$ cat src/rtl/ex_mem_reg.sv
// ex_mem_reg: EX/MEM pipeline register.
//
// Captures the execute-stage result and control bundle on each rising
// edge and presents it to the memory stage. It also:
//   - holds on stall, loads a bubble on flush (flush wins over stall),
//   - forwards writeback data into the store-data field when the
//     writeback lands on the store's rt register (at capture time and
//     while the entry is held by a stall),
//   - squashes misaligned memory accesses (clears memwe/regwe, flags
//     misalign_o, bumps a saturating error counter),
//   - exports an EX/MEM forwarding tap for the hazard unit.
//
// Ports:
//   clk, rst                 clock, synchronous active-high reset
//   valid_i .. aluout_i      EX-stage bundle
//   stall_i, flush_i         hold / bubble controls
//   we_wb, wa_wb, wd_wb      writeback-port snoop
//   valid_o .. aluout_o      registered bundle for the MEM stage
//   misalign_o               held entry was squashed for misalignment
//   err_cnt_o                saturating count of squashed accesses
//   we_em, wa_em, wd_em,     forwarding tap, combinational from the
//   load_em                  registered state only
//
// valid semantics: valid_i/valid_o mark a slot that holds a real
// instruction; there is no backpressure handshake, the stage advances
// every cycle unless stall_i holds it.
module ex_mem_reg (
    input  logic        clk,
    input  logic        rst,
    input  logic        valid_i,
    input  logic        cregwa_i,
    input  logic [1:0]  cregwd_i,
    input  logic        regwe_i,
    input  logic [1:0]  memlen_i,
    input  logic        memwe_i,
    input  logic [31:0] rd2_i,
    input  logic [4:0]  rt_i,
    input  logic [4:0]  rd_i,
    input  logic [31:0] aluout_i,
    input  logic        stall_i,
    input  logic        flush_i,
    input  logic        we_wb,
    input  logic [4:0]  wa_wb,
    input  logic [31:0] wd_wb,
    output logic        valid_o,
    output logic        cregwa_o,
    output logic [1:0]  cregwd_o,
    output logic        regwe_o,
    output logic [1:0]  memlen_o,
    output logic        memwe_o,
    output logic [31:0] rd2_o,
    output logic [4:0]  rt_o,
    output logic [4:0]  rd_o,
    output logic [31:0] aluout_o,
    output logic        misalign_o,
    output logic [7:0]  err_cnt_o,
    output logic        we_em,
    output logic [4:0]  wa_em,
    output logic [31:0] wd_em,
    output logic        load_em
);

    // Control encodings shared with the decoder.
    localparam logic       CREGWA_RD    = 1'b1;  // write address = rd (else rt)
    localparam logic [1:0] CREGWD_MEMRD = 2'd1;  // write data from memory read

    logic is_mem;
    logic misalign;
    logic fwd_capture;
    logic fwd_hold;

    // Only real memory accesses are checked; byte accesses never fault,
    // memlen 3 behaves as a word access.
    always_comb begin
        is_mem   = valid_i & (memwe_i | (cregwd_i == CREGWD_MEMRD));
        misalign = 1'b0;
        if (is_mem) begin
            if (memlen_i[1]) begin
                misalign = (aluout_i[1:0] != 2'b00);
            end else if (memlen_i == 2'd1) begin
                misalign = aluout_i[0];
            end
        end
    end

    // r0 is hardwired zero and is never forwarded.
    assign fwd_capture = we_wb & (wa_wb != 5'd0) & (wa_wb == rt_i);
    assign fwd_hold    = valid_o & we_wb & (wa_wb != 5'd0) & (wa_wb == rt_o);

    always_ff @(posedge clk) begin
        if (rst) begin
            valid_o    <= 1'b0;
            cregwa_o   <= 1'b0;
            cregwd_o   <= 2'd0;
            regwe_o    <= 1'b0;
            memlen_o   <= 2'd0;
            memwe_o    <= 1'b0;
            rd2_o      <= 32'd0;
            rt_o       <= 5'd0;
            rd_o       <= 5'd0;
            aluout_o   <= 32'd0;
            misalign_o <= 1'b0;
            err_cnt_o  <= 8'd0;
        end else if (flush_i) begin
            // Bubble: every field cleared, error counter kept.
            valid_o    <= 1'b0;
            cregwa_o   <= 1'b0;
            cregwd_o   <= 2'd0;
            regwe_o    <= 1'b0;
            memlen_o   <= 2'd0;
            memwe_o    <= 1'b0;
            rd2_o      <= 32'd0;
            rt_o       <= 5'd0;
            rd_o       <= 5'd0;
            aluout_o   <= 32'd0;
            misalign_o <= 1'b0;
        end else if (stall_i) begin
            // Held store must still see a writeback that lands while it waits.
            if (fwd_hold) begin
                rd2_o <= wd_wb;
            end
        end else begin
            valid_o    <= valid_i;
            cregwa_o   <= cregwa_i;
            cregwd_o   <= cregwd_i;
            regwe_o    <= regwe_i & ~misalign;
            memlen_o   <= memlen_i;
            memwe_o    <= memwe_i & ~misalign;
            rd2_o      <= fwd_capture ? wd_wb : rd2_i;
            rt_o       <= rt_i;
            rd_o       <= rd_i;
            aluout_o   <= aluout_i;
            misalign_o <= misalign;
            if (misalign && (err_cnt_o != 8'hFF)) begin
                err_cnt_o <= err_cnt_o + 8'd1;
            end
        end
    end

    assign we_em   = regwe_o & valid_o;
    assign wa_em   = (cregwa_o == CREGWA_RD) ? rd_o : rt_o;
    assign wd_em   = aluout_o;
    assign load_em = valid_o & regwe_o & (cregwd_o == CREGWD_MEMRD);

endmodule

$ cat config.mk
export PLATFORM = ihp-sg13g2
export DESIGN_NAME = ex_mem_reg
export DESIGN_NICKNAME = d
export VERILOG_FILES = /design/src/rtl/ex_mem_reg.sv
export SDC_FILE = /design/constraint.sdc
export NUM_CORES = 1
export LEC_CHECK = 0
export ABC_AREA = 1
export ABC_CLOCK_PERIOD_IN_PS = 2230
export BUFFER_PORTS_ARGS = -buffer_cell sg13g2_buf_4
export CAP_MARGIN = 20
export CORE_MARGIN = 20
export CORE_UTILIZATION = 52
export CTS_CLUSTER_SIZE = 8
export DETAILED_ROUTE_END_ITERATION = 16
export GPL_TIMING_DRIVEN = 0
export HOLD_SLACK_MARGIN = 0.15
export PLACE_DENSITY = 0.87
export RECOVER_POWER = 25
export REMOVE_ABC_BUFFERS = 1
export SYNTH_ARGS = -nofsm -noshare
export SYNTH_HDL_FRONTEND = slang
export SYNTH_SLANG_ARGS = --single-unit
$ cat constraint.sdc
create_clock -name clk -period 2.23 [get_ports clk]
set_input_delay 0.1115 -clock clk [delete_from_list [all_inputs] [get_ports clk]]
set_output_delay 0.1115 -clock clk [all_outputs]
set_load 0.05 [all_outputs]
Word level (Yosys, flattened, before mapping)
Index checks and enable logic that the tools add are counted.
{ "word_totals": {"regBits": 91, "wordCells": 46} }
{ "classes": {"eq_ne": 7, "addsub": 1, "n_bitwise": 14, "n_reduce_logical": 5, "muxes": 7} }
{ "op_table": {"columns": ["operator", "count"], "rows": [
  ["two-way mux 32 bit", 3],
  ["bitwise AND 1 bit", 10],
  ["equality test 5 bit", 2],
  ["adder 8 x 1 -> 8 bit (second input constant)", 1],
  ["inequality test 8 bit (second input constant)", 1],
  ["equality test 2 x 1 -> 1 bit (second input constant)", 3],
  ["two-way mux 5 bit", 1],
  ["nonzero test 5 bit", 1],
  ["two-way mux 1 bit", 3],
  ["inverter 1 bit", 3],
  ["AND reduction 3 bit", 1],
  ["inequality test 2 x 1 -> 1 bit (second input constant)", 1],
  ["nonzero test 2 bit", 1],
  ["OR reduction 2 bit", 1],
  ["logical AND 1 bit", 1],
  ["OR 1 bit", 1]
]} }

Longest topological paths before layout
Gate-level depths: netlist of the first run.
{ "depth": {"depth_word": 6, "mapped_depth": 12} }

Least setup slack after synthesis of the first run
OpenSTA, ideal clock, no wires.
{ "synth_path": {"kind": "flip-flop to flip-flop", "from": "register err_cnt_o[0]", "to": "register err_cnt_o[4]", "path_buffers": 0, "period_less_slack_ns": 1.236, "setup_slack_ns": 0.994, "arrival_time_ns": 1.111, "stages_incl_launch_ff": 9, "path_cell_list": "dfrbpq_1 -> nand3_1 -> nor2b_2 -> nand2_2 -> nor2b_2 -> nand3_1 -> nand2_2 -> nand2_1 -> a21oi_2"} }
{ "synth_via": {"elab_chain_len": 3} }
{ "synth_rtl": {"columns": ["element", "line", "source"], "rows": [
  ["start: declaration", "56", "output logic [7:0] err_cnt_o,"],
  ["start signal: assignment", "135", "err_cnt_o <= err_cnt_o + 8'd1;"],
  ["branches (longest 3 deep; another with adder 8 x 1 -> 8 bit)", null, null]
]} }
Several ways; the timed one is not identified.
A chain may end at the register's enable or synchronous reset.

Final worst setup path of the first run
{ "layout_path": {"from": "register rt_o[0]", "to": "register rd2_o[20]"} }
{ "layout_via": {"elab_chain_len": 3} }
{ "layout_rtl": {"columns": ["element", "line", "source"], "rows": [
  ["start: declaration", "52", "output logic [4:0] rt_o,"],
  ["start signal: assignment", "130", "rt_o <= rt_i;"],
  ["equality test 5 bit", "88", "assign fwd_hold = valid_o & we_wb & (wa_wb != 5'd0) & (wa_wb == rt_o);"],
  ["bitwise AND 1 bit", "88", null],
  ["inequality test 2 x 1 -> 1 bit (no line)", null, null],
  ["end signal: assignment", "120", "rd2_o <= wd_wb;"],
  ["end signal: assignment", "129", "rd2_o <= fwd_capture ? wd_wb : rd2_i;"],
  ["end: declaration", "51", "output logic [31:0] rd2_o,"]
]} }
Every way passes these cells.

==> out/qor.tcl, run 1 <==
set qor(final-max-slew-violation-count) 0
set qor(rows) 33
set qor(syn_to_final_growth_pct) 70.3
set qor(cts_setup_buffers) 0
set qor(place.detailed.hpwl_mm) 20.9
set qor(drv_fanout) 1
set qor(first_pass_iters) 5
set qor(max_cap_violations) 0
set qor(cpMostUsedCell) {buf_2}
set qor(highest_count_cells_in_the_layout_ignoring_fill_and_taps) {buf_4, dlygate4sd3_1, buf_1, dfrbpq_1, tiehi}
set qor(num-fill-cells) 364
set qor(setup_viol) 0
set qor(yosys.area_share.xor_xnor) 0.0185
set qor(antenna_cells_inserted) 0
set qor(number_of_drc_violations_after_detailed_routing_iteration_0) 704
set qor(total_leakage_power_nw) 266
set qor(startpoint_type) {flip-flop}
set qor(place_ws_ns) 0.343
set qor(max-vdd-ir-drop_mv) 4.50
set qor(synth_comb_area_leader) {compound AO/OA/AOI/OAI gates}
set qor(hold_path_class) {in2reg}
set qor(final_common_cell) {buf_4}
set qor(rsz0062_at_grt) {no}
set qor(syn_area_per_cell_um2) 15.1
set qor(coreArea_um2) 16000
set qor(drcViolationCount) 0
set qor(ant_nets) 0
set qor(floorplan.initialDensity) 0.539
set qor(initial_antenna_violation_count) 0
set qor(synth_ff_type) {dfrbpq_1}
set qor(cts_root_buffer) {buf_4}
set qor(placed_area_um2) 12700
set qor(flip_flop_and_latch_count_after_synthesis) 91
set qor(status) {complete, but fails checks}
set qor(htree_num_levels) 4
set qor(synth.distinct_cells) 29
set qor(timing.critical_path.slowest_cell_delay_ns) 0.41
set qor(fin_nets) 1167
set qor(post_drt_via_cell_ratio) 6.26
set qor(worst_clock_skew_on_the_final_layout_ns) 0.00758
set qor(synthesis.yosys.warnings) 1
set qor(timing.critical_path.cells) {xnor2_1 > o21ai_1 > nor2_1 > nand2_1 > nand2_2 > buf_1 > buf_2 > buf_2 > inv_2 > buf_2 > a21oi_1 > a21oi_1 > dlygate4sd3_1}
set qor(timing_worst_slew_pin_value_ns) 0.275
set qor(groute.usage.overall) 0.172
set qor(pwr_cell_area_nw_per_um2) 277
set qor(grt_start_max_net_pins) 17
set qor(worst_setup_path_end_kind) {flip-flop}
set qor(synth-seq-area-share) 0.515
set qor(grt_pass1_vias) 6150
set qor(grt_overflow) 0
set qor(share_of_the_synthesized_area_in_compound_gates_ao_oa_aoi_oai) 0.185
set qor(tritoncts) {done}
set qor(clk_pin_slew_ns) 0.04
set qor(max_root_sink_buffers) 2
set qor(timing.slew.headroom) 0.891
set qor(final_min_period_over_clock_period) 0.947
set qor(worst-endpoint-required_ns) 2.44
set qor(wire_length_of_the_first_global_routing_pass_mm) 53.2
set qor(die_y_um) 169
set qor(cp_max_fo) 8
set qor(finalHoldViolations) 0
set qor(layout-drive-gt1-share) 0.244
set qor(synth_simple_gate_area_share) 0.145
set qor(syn_inst) 574
set qor(setup_ws_ns) 0.118
set qor(path_class) {reg2reg}
set qor(cp_slowest_cell) {dlygate4sd3_1}
set qor(maxClockFrequency_ghz) 0.473
set qor(io_pins) 254
set qor(synthesis.area_um2) 8650
set qor(cp.arrival_ns) 2.32
set qor(finish.instance_area_um2) 14700
set qor(buffer_ports.inserted) 253
set qor(dr_total_vias) 6551
set qor(post-route-min-period_ns) 2.11
set qor(routedWlPerCell_um) 35.2
set qor(floorplan.die.width_um) 169
set qor(drt-total-wl_mm) 36.8
set qor(violations) {max-fanout violations}
set qor(tap_cells) 0
set qor(clk_latency_ns) 0.34
set qor(synth_mux_area_frac) 0.00629
set qor(numCtsBuffers) 17
set qor(die_area_um2) 28600
set qor(setup-tns-final_ns) 0
set qor(clock_sink_count) 91
set qor(routabilityCongestion) 0.621
## what timing repair did
| action | CTS | global route |
|---|---|---|
| hold endpoints to repair | 91 | 0 |
| hold buffers | 121 | 0 |
| endpoints found under the setup margin | 0 | 16 |
| gates resized for setup | 0 | 7 |
## sequential cells by signal, summed over array words and instances, names as in the netlist, 2 cells and up
| name | flops |
|---|---|
| rd2_o | 32 |
| aluout_o | 32 |
| memlen_o | 2 |
| rt_o | 5 |
| rd_o | 5 |
| cregwd_o | 2 |
| err_cnt_o | 8 |
## where the power goes
part | switching, W | internal, W
logic | 0.000419 | 0.000351
registers | 0.0000358 | 0.00228
clock network | 0.000452 | 0.000548
total | 0.000907 | 0.00318
## synth_stat cells, types with 3 or more instances
cell	number	area (µm²)
buf_1	54	392
nor2b_1	10	90.7
nand2b_2	6	87.1
mux2_1	3	54.4
nor2b_2	3	38.1
dfrbpq_1	91	4460
nor2_2	5	54.4
nand2_1	50	363
xor2_1	4	58.1
o21ai_1	84	762
buf_8	6	142
xnor2_1	7	102
nand3_1	33	299
nand2_2	7	76.2
nor3_2	3	49.0
nor2_1	19	138
a21oi_1	83	753
a21oi_2	6	87.1
buf_2	5	45.4
inv_1	83	452
## layer usage
| metal | wire (µm) | part of all wire | up-vias | track usage |
|---|---|---|---|---|
| Metal5 | 48 | 0.0013 | - | 0 |
| Metal4 | 5030 | 0.14 | 6 | 0.0414 |
| Metal3 | 13100 | 0.35 | 642 | 0.200 |
| Metal2 | 18700 | 0.51 | 3159 | 0.487 |
| Metal1 | - | - | 2744 | - |
## worst max-delay path, delay by kind of cell, from the launching register on
| family | cells | cell delay (ns) |
|---|---|---|
| xor+xnor | 1 | 0.15 |
| compound gates | 3 | 0.27 |
| simple gates | 3 | 0.24 |
| buf+inv | 6 | 1.08 |
| flops | 1 | 0.24 |
## cells by family after synthesis
group,count (synthesis)
DFF,91
and+or+nand+nor,142
other,1
xor gates and xnor gates,11
AOI/OAI and AO/OA,173
muxes,3
buffers and inverters,153
## metrics by stage
| step | std cells | utilization | power [W] | hold slack, ns |
|---|---|---|---|---|
| 3_5_place_dp | 905 | 0.794 | 0.00291 | 0.275 |
| 2_1_floorplan | 597 | - | 0.00262 | 0.161 |
| 6_report | 1046 | 0.918 | 0.00408 | 0.187 |
| 5_1_grt | 1046 | 0.918 | 0.00417 | 0.176 |
| 3_3_place_gp | 850 | 0.769 | 0.00289 | 0.276 |
| 4_1_cts | 1048 | 0.943 | 0.00402 | 0.170 |
## cell type report
| type | instances | area, µm² | share of cell area |
|---|---|---|---|
| clock buffers | 17 | 392 | 0.0266 |
| clock inverters | 5 | 27.2 | 0.00185 |
| flip-flops and latches | 91 | 4460 | 0.303 |
| repair buffers | 427 | 5650 | 0.383 |
| inverters | 86 | 477 | 0.0324 |
| tie cells | 91 | 660 | 0.0448 |
| multi-input cells | 329 | 3070 | 0.208 |
## worst paths after layout
| kind | startpoint | end | slack (ns) | cells past startpoint |
|---|---|---|---|---|
| hold reg to reg | rd2_o[8] | rd2_o[8] | 0.32 | 2 |
| setup / recovery | rt_o[0] | rd2_o[20] | 0.12 | 13 |
| hold / removal | stall_i | rt_o[4] | 0.19 | 3 |
| setup reg to reg | rt_o[0] | rd2_o[20] | 0.12 | 13 |
Note: power is estimated with default switching activity, not from simulation.
==> run 2: changes to the inputs <==
Settings changed: ABC_CLOCK_PERIOD_IN_PS 2230 to 1800, CORE_UTILIZATION 52 to 44, PLACE_DENSITY 0.87 to 0.78.
Clock period 2.23 ns to 1.8 ns, I/O delays scaled along.
==> run 2 against run 1 <==
Net effect:
- the flow still finishes with violations (max-fanout violations)
- clock skew rose by 0.0030 ns
- flip-flop and latch count did not move
- routed wire length shrank 19%
- sequential share of layout area shrank 0.73 points
- via count fell by 14%
- clock power up 97%
- die area rose by 14%
- critical path depth is 2 higher
- first-iteration DRC count shrank 48%
- hold slack gained 0.039 ns
==> out/qor.tcl, run 2 (synthesis results as in run 1) <==
set qor(status) {complete, but fails checks} ;# unchanged
set qor(violations) {max-fanout violations} ;# unchanged
set qor(grt_start_max_net_pins) 17 ;# unchanged
set qor(post-route-min-period_ns) 1.71
set qor(groute.usage.overall) 0.122 ;# was 0.172
set qor(regToRegStartpoint) {rt_o[2]} ;# was rt_o[0]
set qor(maxClockFrequency_ghz) 0.585
set qor(ant_nets) 0 ;# unchanged
set qor(layout-drive-gt1-share) 0.245 ;# was 0.244
set qor(cp.arrival_ns) 1.89 ;# was 2.32 ns
set qor(wl_metal3_mm) 11.9 ;# was 13.1 mm
set qor(io_pins) 254 ;# unchanged
set qor(timing_worst_slew_pin_value_ns) 0.265 ;# was 0.275 ns
set qor(num-fill-cells) 722 ;# was 364
set qor(number_of_drc_violations_after_detailed_routing_iteration_0) 367 ;# was 704
set qor(fin_nets) 1167 ;# unchanged
set qor(drcViolationCount) 0 ;# unchanged
set qor(routabilityCongestion) 0.629 ;# was 0.621
set qor(wire_length_of_the_first_global_routing_pass_mm) 43.9 ;# was 53.2 mm
set qor(finalHoldViolations) 0 ;# unchanged
set qor(coreArea_um2) 19000 ;# was 16000 µm²
set qor(buffer_ports.inserted) 253 ;# unchanged
set qor(path_class) {in2reg} ;# was reg2reg
set qor(grt_pass1_vias) 5729 ;# was 6150
set qor(highest_count_cells_in_the_layout_ignoring_fill_and_taps) {buf_4, dlygate4sd3_1, buf_1, dfrbpq_1, tiehi} ;# unchanged
set qor(clk_pin_slew_ns) 0.03 ;# was 0.04 ns
set qor(highest-signal-layer) {Metal5} ;# unchanged
set qor(cts_setup_buffers) 0 ;# unchanged
set qor(numPlacedInstances) 904 ;# was 905
set qor(final_common_cell) {buf_4} ;# unchanged
set qor(final_cell_count_no_fill) 1046 ;# unchanged
set qor(dr_total_vias) 5626 ;# was 6551
set qor(htree_num_levels) 4 ;# unchanged
set qor(die_area_um2) 32500 ;# was 28600 µm²
set qor(pwr_cell_area_nw_per_um2) 379 ;# was 277 nW/µm²
set qor(setup_viol) 0 ;# unchanged
set qor(timing.slew.headroom) 0.894 ;# was 0.891
set qor(max_cap_violations) 0 ;# unchanged
set qor(first_pass_iters) 5 ;# unchanged
set qor(power.total_w) 0.00573 ;# was 0.00408 W
set qor(wl_metal2_mm) 16.5 ;# was 18.7 mm
set qor(antenna_cells_inserted) 0 ;# unchanged
set qor(clk_latency_ns) 0.30 ;# was 0.34 ns
set qor(floorplan.die.width_um) 180 ;# was 169 µm
set qor(floorplan.initialDensity) 0.455 ;# was 0.539
set qor(cp_max_fo) 8 ;# unchanged
set qor(die_y_um) 180 ;# was 169 µm
set qor(tap_cells) 0 ;# unchanged
set qor(max_root_sink_buffers) 2 ;# unchanged
set qor(ff_latch_area_um2) 4460 ;# unchanged
set qor(worst_hold_startpoint) {stall_i} ;# unchanged
set qor(dr_wl_metal4_mm) 1.41 ;# was 5.03 mm
set qor(cts_root_buffer) {buf_8} ;# was buf_4
set qor(layout.core_utilization) 0.794 ;# was 0.918
set qor(numCtsBuffers) 17 ;# unchanged
set qor(place.detailed.hpwl_mm) 20.6 ;# was 20.9 mm
set qor(total_leakage_power_nw) 408 ;# was 266 nW
set qor(max-vdd-ir-drop_mv) 8.08 ;# was 4.50 mV
set qor(rows) 36 ;# was 33
set qor(grt_overflow) 0 ;# unchanged
set qor(routedWlPerCell_um) 28.5 ;# was 35.2 µm
set qor(final_min_period_over_clock_period) 0.949
set qor(drt-total-wl_mm) 29.8 ;# was 36.8 mm
set qor(worst_setup_path_end_kind) {flip-flop} ;# unchanged
set qor(startpoint_type) {primary input} ;# was flip-flop
set qor(worst_clock_skew_on_the_final_layout_ns) 0.0106 ;# was 0.00758 ns
set qor(rsz0062_at_grt) {no} ;# unchanged
set qor(multi_input_logic_area_um2) 3070 ;# unchanged
set qor(hold_path_class) {in2reg} ;# unchanged
set qor(initial_antenna_violation_count) 0 ;# unchanged
set qor(setup.worst_path.start) {stall_i} ;# was rt_o[0]
set qor(largestRegisters) {aluout_o: 32 flops, rd2_o: 32 flops, err_cnt_o: 8 flops} ;# unchanged
set qor(syn_to_final_growth_pct) 74.5 ;# was 70.3%
set qor(clock_sink_count) 91 ;# unchanged
set qor(tritoncts) {done} ;# unchanged
set qor(final-max-slew-violation-count) 0 ;# unchanged
set qor(drv_fanout) 1 ;# unchanged
set qor(post_drt_via_cell_ratio) 5.38 ;# was 6.26
set qor(worst-endpoint-required_ns) 1.98 ;# was 2.44 ns
## run 2: cell count changes in the layout (fill, tap and decap cells not counted)
cell	delta
buf_16	+16
buf_8	-15
buf_1	-1
## run 2: report_power, final
group	total, W	internal [W]	switching (W)
Combinational	0.000896	0.000423	0.000472
Sequential	0.00286	0.00283	0.0000366
Clock	0.00197	0.00134	0.000630
Total	0.00573	0.00459	0.00114
## run 2: stage by stage
step / setup TNS [ns] / hold slack (ns) / worst slack, ns / area [µm²]
2_1_floorplan: -14.52 / 0.140 / -0.498 / 8670
3_3_place_gp: -100.57 / 0.256 / -1.99 / 12300
3_5_place_dp: -3.14 / 0.257 / -0.478 / 12700
4_1_cts: 0 / 0.220 / 0.0120 / 15500
5_1_grt: 0 / 0.216 / 0.0287 / 15100
6_report: 0 / 0.226 / 0.0918 / 15100
## run 2: final timing paths
check | endpoint | cells past startpoint | slack (ns)
worst min-delay path | rd2_o[12] | 5 | 0.23
worst max register to register | rd2_o[28] | 11 | 0.17
worst max-delay path | rd2_o[15] | 15 | 0.09
worst min register to register | rd2_o[11] | 2 | 0.31
## run 2: repair_timing
action,CTS,global route
hold buffers,121,0
gates resized for setup,3,6
endpoints found under the setup margin,5,11
endpoints found under the hold margin,91,0
## run 2: area by class of cell
| type | instances | share of cell area |
|---|---|---|
| timing repair buffer | 427 | 0.374 |
| clock buffer | 17 | 0.0496 |
| tie | 91 | 0.0437 |
| multi-input combinational | 329 | 0.203 |
| sequential | 91 | 0.295 |
| clock inverter | 5 | 0.00180 |
| inverter | 86 | 0.0316 |
## run 2: worst max-delay path: stages
cell and delay [ns]:
buf_4 0.07, buf_2 0.14, inv_1 0.05, buf_1 0.14, buf_2 0.16, buf_2 0.14, nand2_2 0.05, buf_1 0.14
buf_2 0.17, buf_1 0.17, buf_1 0.16, buf_2 0.17, nand3_1 0.10, nor2b_1 0.09, nor2_1 0.05
## run 2: routing by layer
layer	vias to the layer above	GRT usage
Metal5	-	0
Metal2	2662	0.332
Metal1	2748	-
Metal3	214	0.170
Metal4	2	0.00412
==> run 3: changes to the inputs <==
Settings changed: REMOVE_ABC_BUFFERS 1 to default.
==> run 3 against run 2 <==
Net effect:
- clock skew fell by 0.0063 ns
- fmax down 1.0%
- sequential share of layout area decreased by 0.88 points
- the run still ends with max-fanout violations unresolved
- sequential power about the same
- critical path depth fell by 5
- final cell count grew 4.4%
- final area rose by 3.1%
- flip-flop and latch count did not move
- worst setup slack got worse by 0.018 ns
- routed wire length grew 2.5%
- highest routed layer is now Metal4
==> out/qor.tcl, run 3 (synthesis results as in run 1) <==
set qor(status) {complete, but fails checks} ;# unchanged
set qor(violations) {max-fanout violations} ;# unchanged
set qor(final_cell_count_no_fill) 1092 ;# was 1046
set qor(initial_antenna_violation_count) 0 ;# unchanged
set qor(layout.core_utilization) 0.819 ;# was 0.794
set qor(floorplan.die.width_um) 180 ;# unchanged
set qor(clock_sink_count) 91 ;# unchanged
set qor(clk_pin_slew_ns) 0.03 ;# about the same
set qor(timing.critical_path.cells) {xnor2_1 > nand3_1 > nor2_1 > nand2_1 > nand2_2 > buf_2 > buf_1 > nand3_1 > dlygate4sd3_1 > a21oi_1} ;# was buf_4 > buf_2 > inv_1 > buf_1 > buf_2 > buf_2 > nand2_2 > buf_1 > buf_2 > buf_1 > buf_1 > buf_2 > nand3_1 > nor2b_1 > nor2_1
set qor(setup_viol) 0 ;# unchanged
set qor(worst_clock_skew_on_the_final_layout_ns) 0.00428 ;# was 0.0106 ns
set qor(routabilityCongestion) 0.602 ;# was 0.629
set qor(cp.arrival_ns) 1.89 ;# about the same
set qor(final-max-slew-violation-count) 0 ;# unchanged
set qor(tritoncts) {done} ;# unchanged
set qor(highest_count_cells_in_the_layout_ignoring_fill_and_taps) {buf_4, buf_1, dlygate4sd3_1, dfrbpq_1, tiehi} ;# was buf_4, dlygate4sd3_1, buf_1, dfrbpq_1, tiehi
set qor(worst_hold_startpoint) {flush_i} ;# was stall_i
set qor(min_delay_worst_endpoint) {rd2_o[4]} ;# was rd2_o[12]
set qor(max_root_sink_buffers) 2 ;# unchanged
set qor(maxClockFrequency_ghz) 0.579 ;# was 0.585 GHz
set qor(first_pass_iters) 4 ;# was 5
set qor(routedWlPerCell_um) 28.0 ;# was 28.5 µm
set qor(worst-endpoint-required_ns) 1.96 ;# was 1.98 ns
set qor(max_cap_violations) 0 ;# unchanged
set qor(die_area_um2) 32500 ;# unchanged
set qor(cp_slowest_cell) {dlygate4sd3_1} ;# was buf_2
set qor(reg_to_reg_slack_setup_ns) 0.07 ;# was 0.17 ns
set qor(number_of_drc_violations_after_detailed_routing_iteration_0) 296 ;# was 367
set qor(cts_root_buffer) {buf_8} ;# unchanged
set qor(numCtsBuffers) 17 ;# unchanged
set qor(place_ws_ns) -0.0518 ;# was -0.478 ns
set qor(htree_num_levels) 4 ;# unchanged
set qor(place.detailed.hpwl_mm) 22.1 ;# was 20.6 mm
set qor(final_common_cell) {buf_4} ;# unchanged
set qor(grt_start_max_net_pins) 17 ;# unchanged
set qor(finish.instance_area_um2) 15600 ;# was 15100 µm²
set qor(startpoint_type) {flip-flop} ;# was primary input
set qor(dr_total_vias) 5718 ;# was 5626
set qor(post-route-min-period_ns) 1.73 ;# was 1.71 ns
set qor(ant_nets) 0 ;# unchanged
set qor(grt_overflow) 0 ;# unchanged
set qor(timing.slew.headroom) 0.897 ;# was 0.894
set qor(worst_setup_path_end_kind) {flip-flop} ;# unchanged
set qor(drt-total-wl_mm) 30.6 ;# was 29.8 mm
set qor(max-vdd-ir-drop_mv) 11.2 ;# was 8.08 mV
set qor(total_leakage_power_nw) 386 ;# was 408 nW
set qor(fin_nets) 1213 ;# was 1167
set qor(io_pins) 254 ;# unchanged
set qor(antenna_cells_inserted) 0 ;# unchanged
set qor(tap_cells) 0 ;# unchanged
set qor(cpMostUsedCell) {nand3_1} ;# was buf_2
set qor(buffer_ports.inserted) 252 ;# was 253
set qor(largestRegisters) {aluout_o: 32 flops, rd2_o: 32 flops, err_cnt_o: 8 flops} ;# unchanged
set qor(power.total_w) 0.00578 ;# was 0.00573 W
set qor(final_min_period_over_clock_period) 0.959 ;# was 0.949
set qor(rows) 36 ;# unchanged
set qor(cts_setup_buffers) 0 ;# unchanged
set qor(setup_ws_ns) 0.0740 ;# was 0.0918 ns
set qor(timing_worst_slew_pin_value_ns) 0.259 ;# was 0.265 ns
set qor(cp_max_fo) 8 ;# unchanged
set qor(clk_latency_ns) 0.29 ;# was 0.30 ns
set qor(coreArea_um2) 19000 ;# unchanged
set qor(grt_pass1_vias) 5898 ;# was 5729
set qor(r2r.worst_path.cells) 10 ;# was 11
set qor(rsz0062_at_grt) {no} ;# unchanged
set qor(post_drt_via_cell_ratio) 5.24 ;# was 5.38
set qor(hold-path-cell-count) 6 ;# was 5
set qor(num-fill-cells) 708 ;# was 722
set qor(hold_path_class) {in2reg} ;# unchanged
set qor(syn_to_final_growth_pct) 79.8 ;# was 74.5%
set qor(placed_area_um2) 13200 ;# was 12700 µm²
set qor(drv_fanout) 1 ;# unchanged
set qor(timing.rr.end) {rd2_o[11]} ;# was rd2_o[28]
set qor(pwr_cell_area_nw_per_um2) 371 ;# was 379 nW/µm²
set qor(drcViolationCount) 0 ;# unchanged
set qor(layout-drive-gt1-share) 0.241 ;# was 0.245
set qor(groute.usage.overall) 0.125 ;# was 0.122
set qor(floorplan.initialDensity) 0.455 ;# unchanged
set qor(die_y_um) 180 ;# unchanged
set qor(wire_length_of_the_first_global_routing_pass_mm) 45.5 ;# was 43.9 mm
set qor(regToRegStartpoint) {rt_o[1]} ;# was rt_o[2]
set qor(finalHoldViolations) 0 ;# unchanged
set qor(path_class) {reg2reg} ;# was in2reg
set qor(timing.critical_path.slowest_cell_delay_ns) 0.41 ;# was 0.17 ns
set qor(numPlacedInstances) 949 ;# was 904
[run 3: cell types whose count changed in the layout (fill, tap and decap cells not counted), sizes merged]
| cell | previous run | this run |
|---|---|---|
| buf | 323 | 369 |
[run 3: report_power, final]
group          internal [W]  total (W)  switching, W
Clock               0.00134    0.00197      0.000636
Combinational      0.000458   0.000945      0.000487
Sequential          0.00283    0.00286     0.0000350
[run 3: worst max path at each step]
stage | start | end | depth (start not counted)
2_1_floorplan | err_cnt_o[0] | err_cnt_o[4] | 8
3_3_place_gp | rt_o[2] | rd2_o[27] | 9
3_5_place_dp | wa_wb[1] | rd2_o[10] | 14
4_1_cts | rt_o[1] | rd2_o[29] | 11
5_1_grt | rt_o[1] | rd2_o[11] | 10
6_report | rt_o[1] | rd2_o[11] | 10
[run 3: per-stage QoR]
stage               hold slack, ns  TNS, ns
floorplan                    0.189        0
global placement             0.260        0
detailed placement           0.262   -0.113
CTS                          0.184        0
global route                 0.207        0
finish                       0.205        0
[run 3: cell type report]
class | count | area, µm² | share of cell area
inverter | 86 | 477 | 0.0307
timing repair buffer | 406 | 5480 | 0.352
clock inverter | 5 | 27.2 | 0.00175
buffer | 67 | 639 | 0.0410
sequential | 91 | 4460 | 0.286
tie | 91 | 660 | 0.0424
clock buffer | 17 | 749 | 0.0482
multi-input combinational | 329 | 3070 | 0.197
[run 3: metal layers]
layer   up-vias  routed length [µm]  track usage
Metal1     2833                   -            -
Metal2     2680               17400        0.345
Metal3      205               11300        0.164
Metal4        0                1910       0.0145
Metal5        -                   0            0
[run 3: timing repair]
action,in CTS,in global routing
gates resized for setup,0,3
hold endpoints to repair,88,0
setup endpoints to repair,0,4
hold buffers,121,0
[run 3: worst max-delay path: cells and delay by family (launching register included)]
family	cells	cell delay (ns)
compound gates	1	0.07
xor+xnor	1	0.13
buf+inv	3	0.71
flops	1	0.23
simple gates	5	0.45
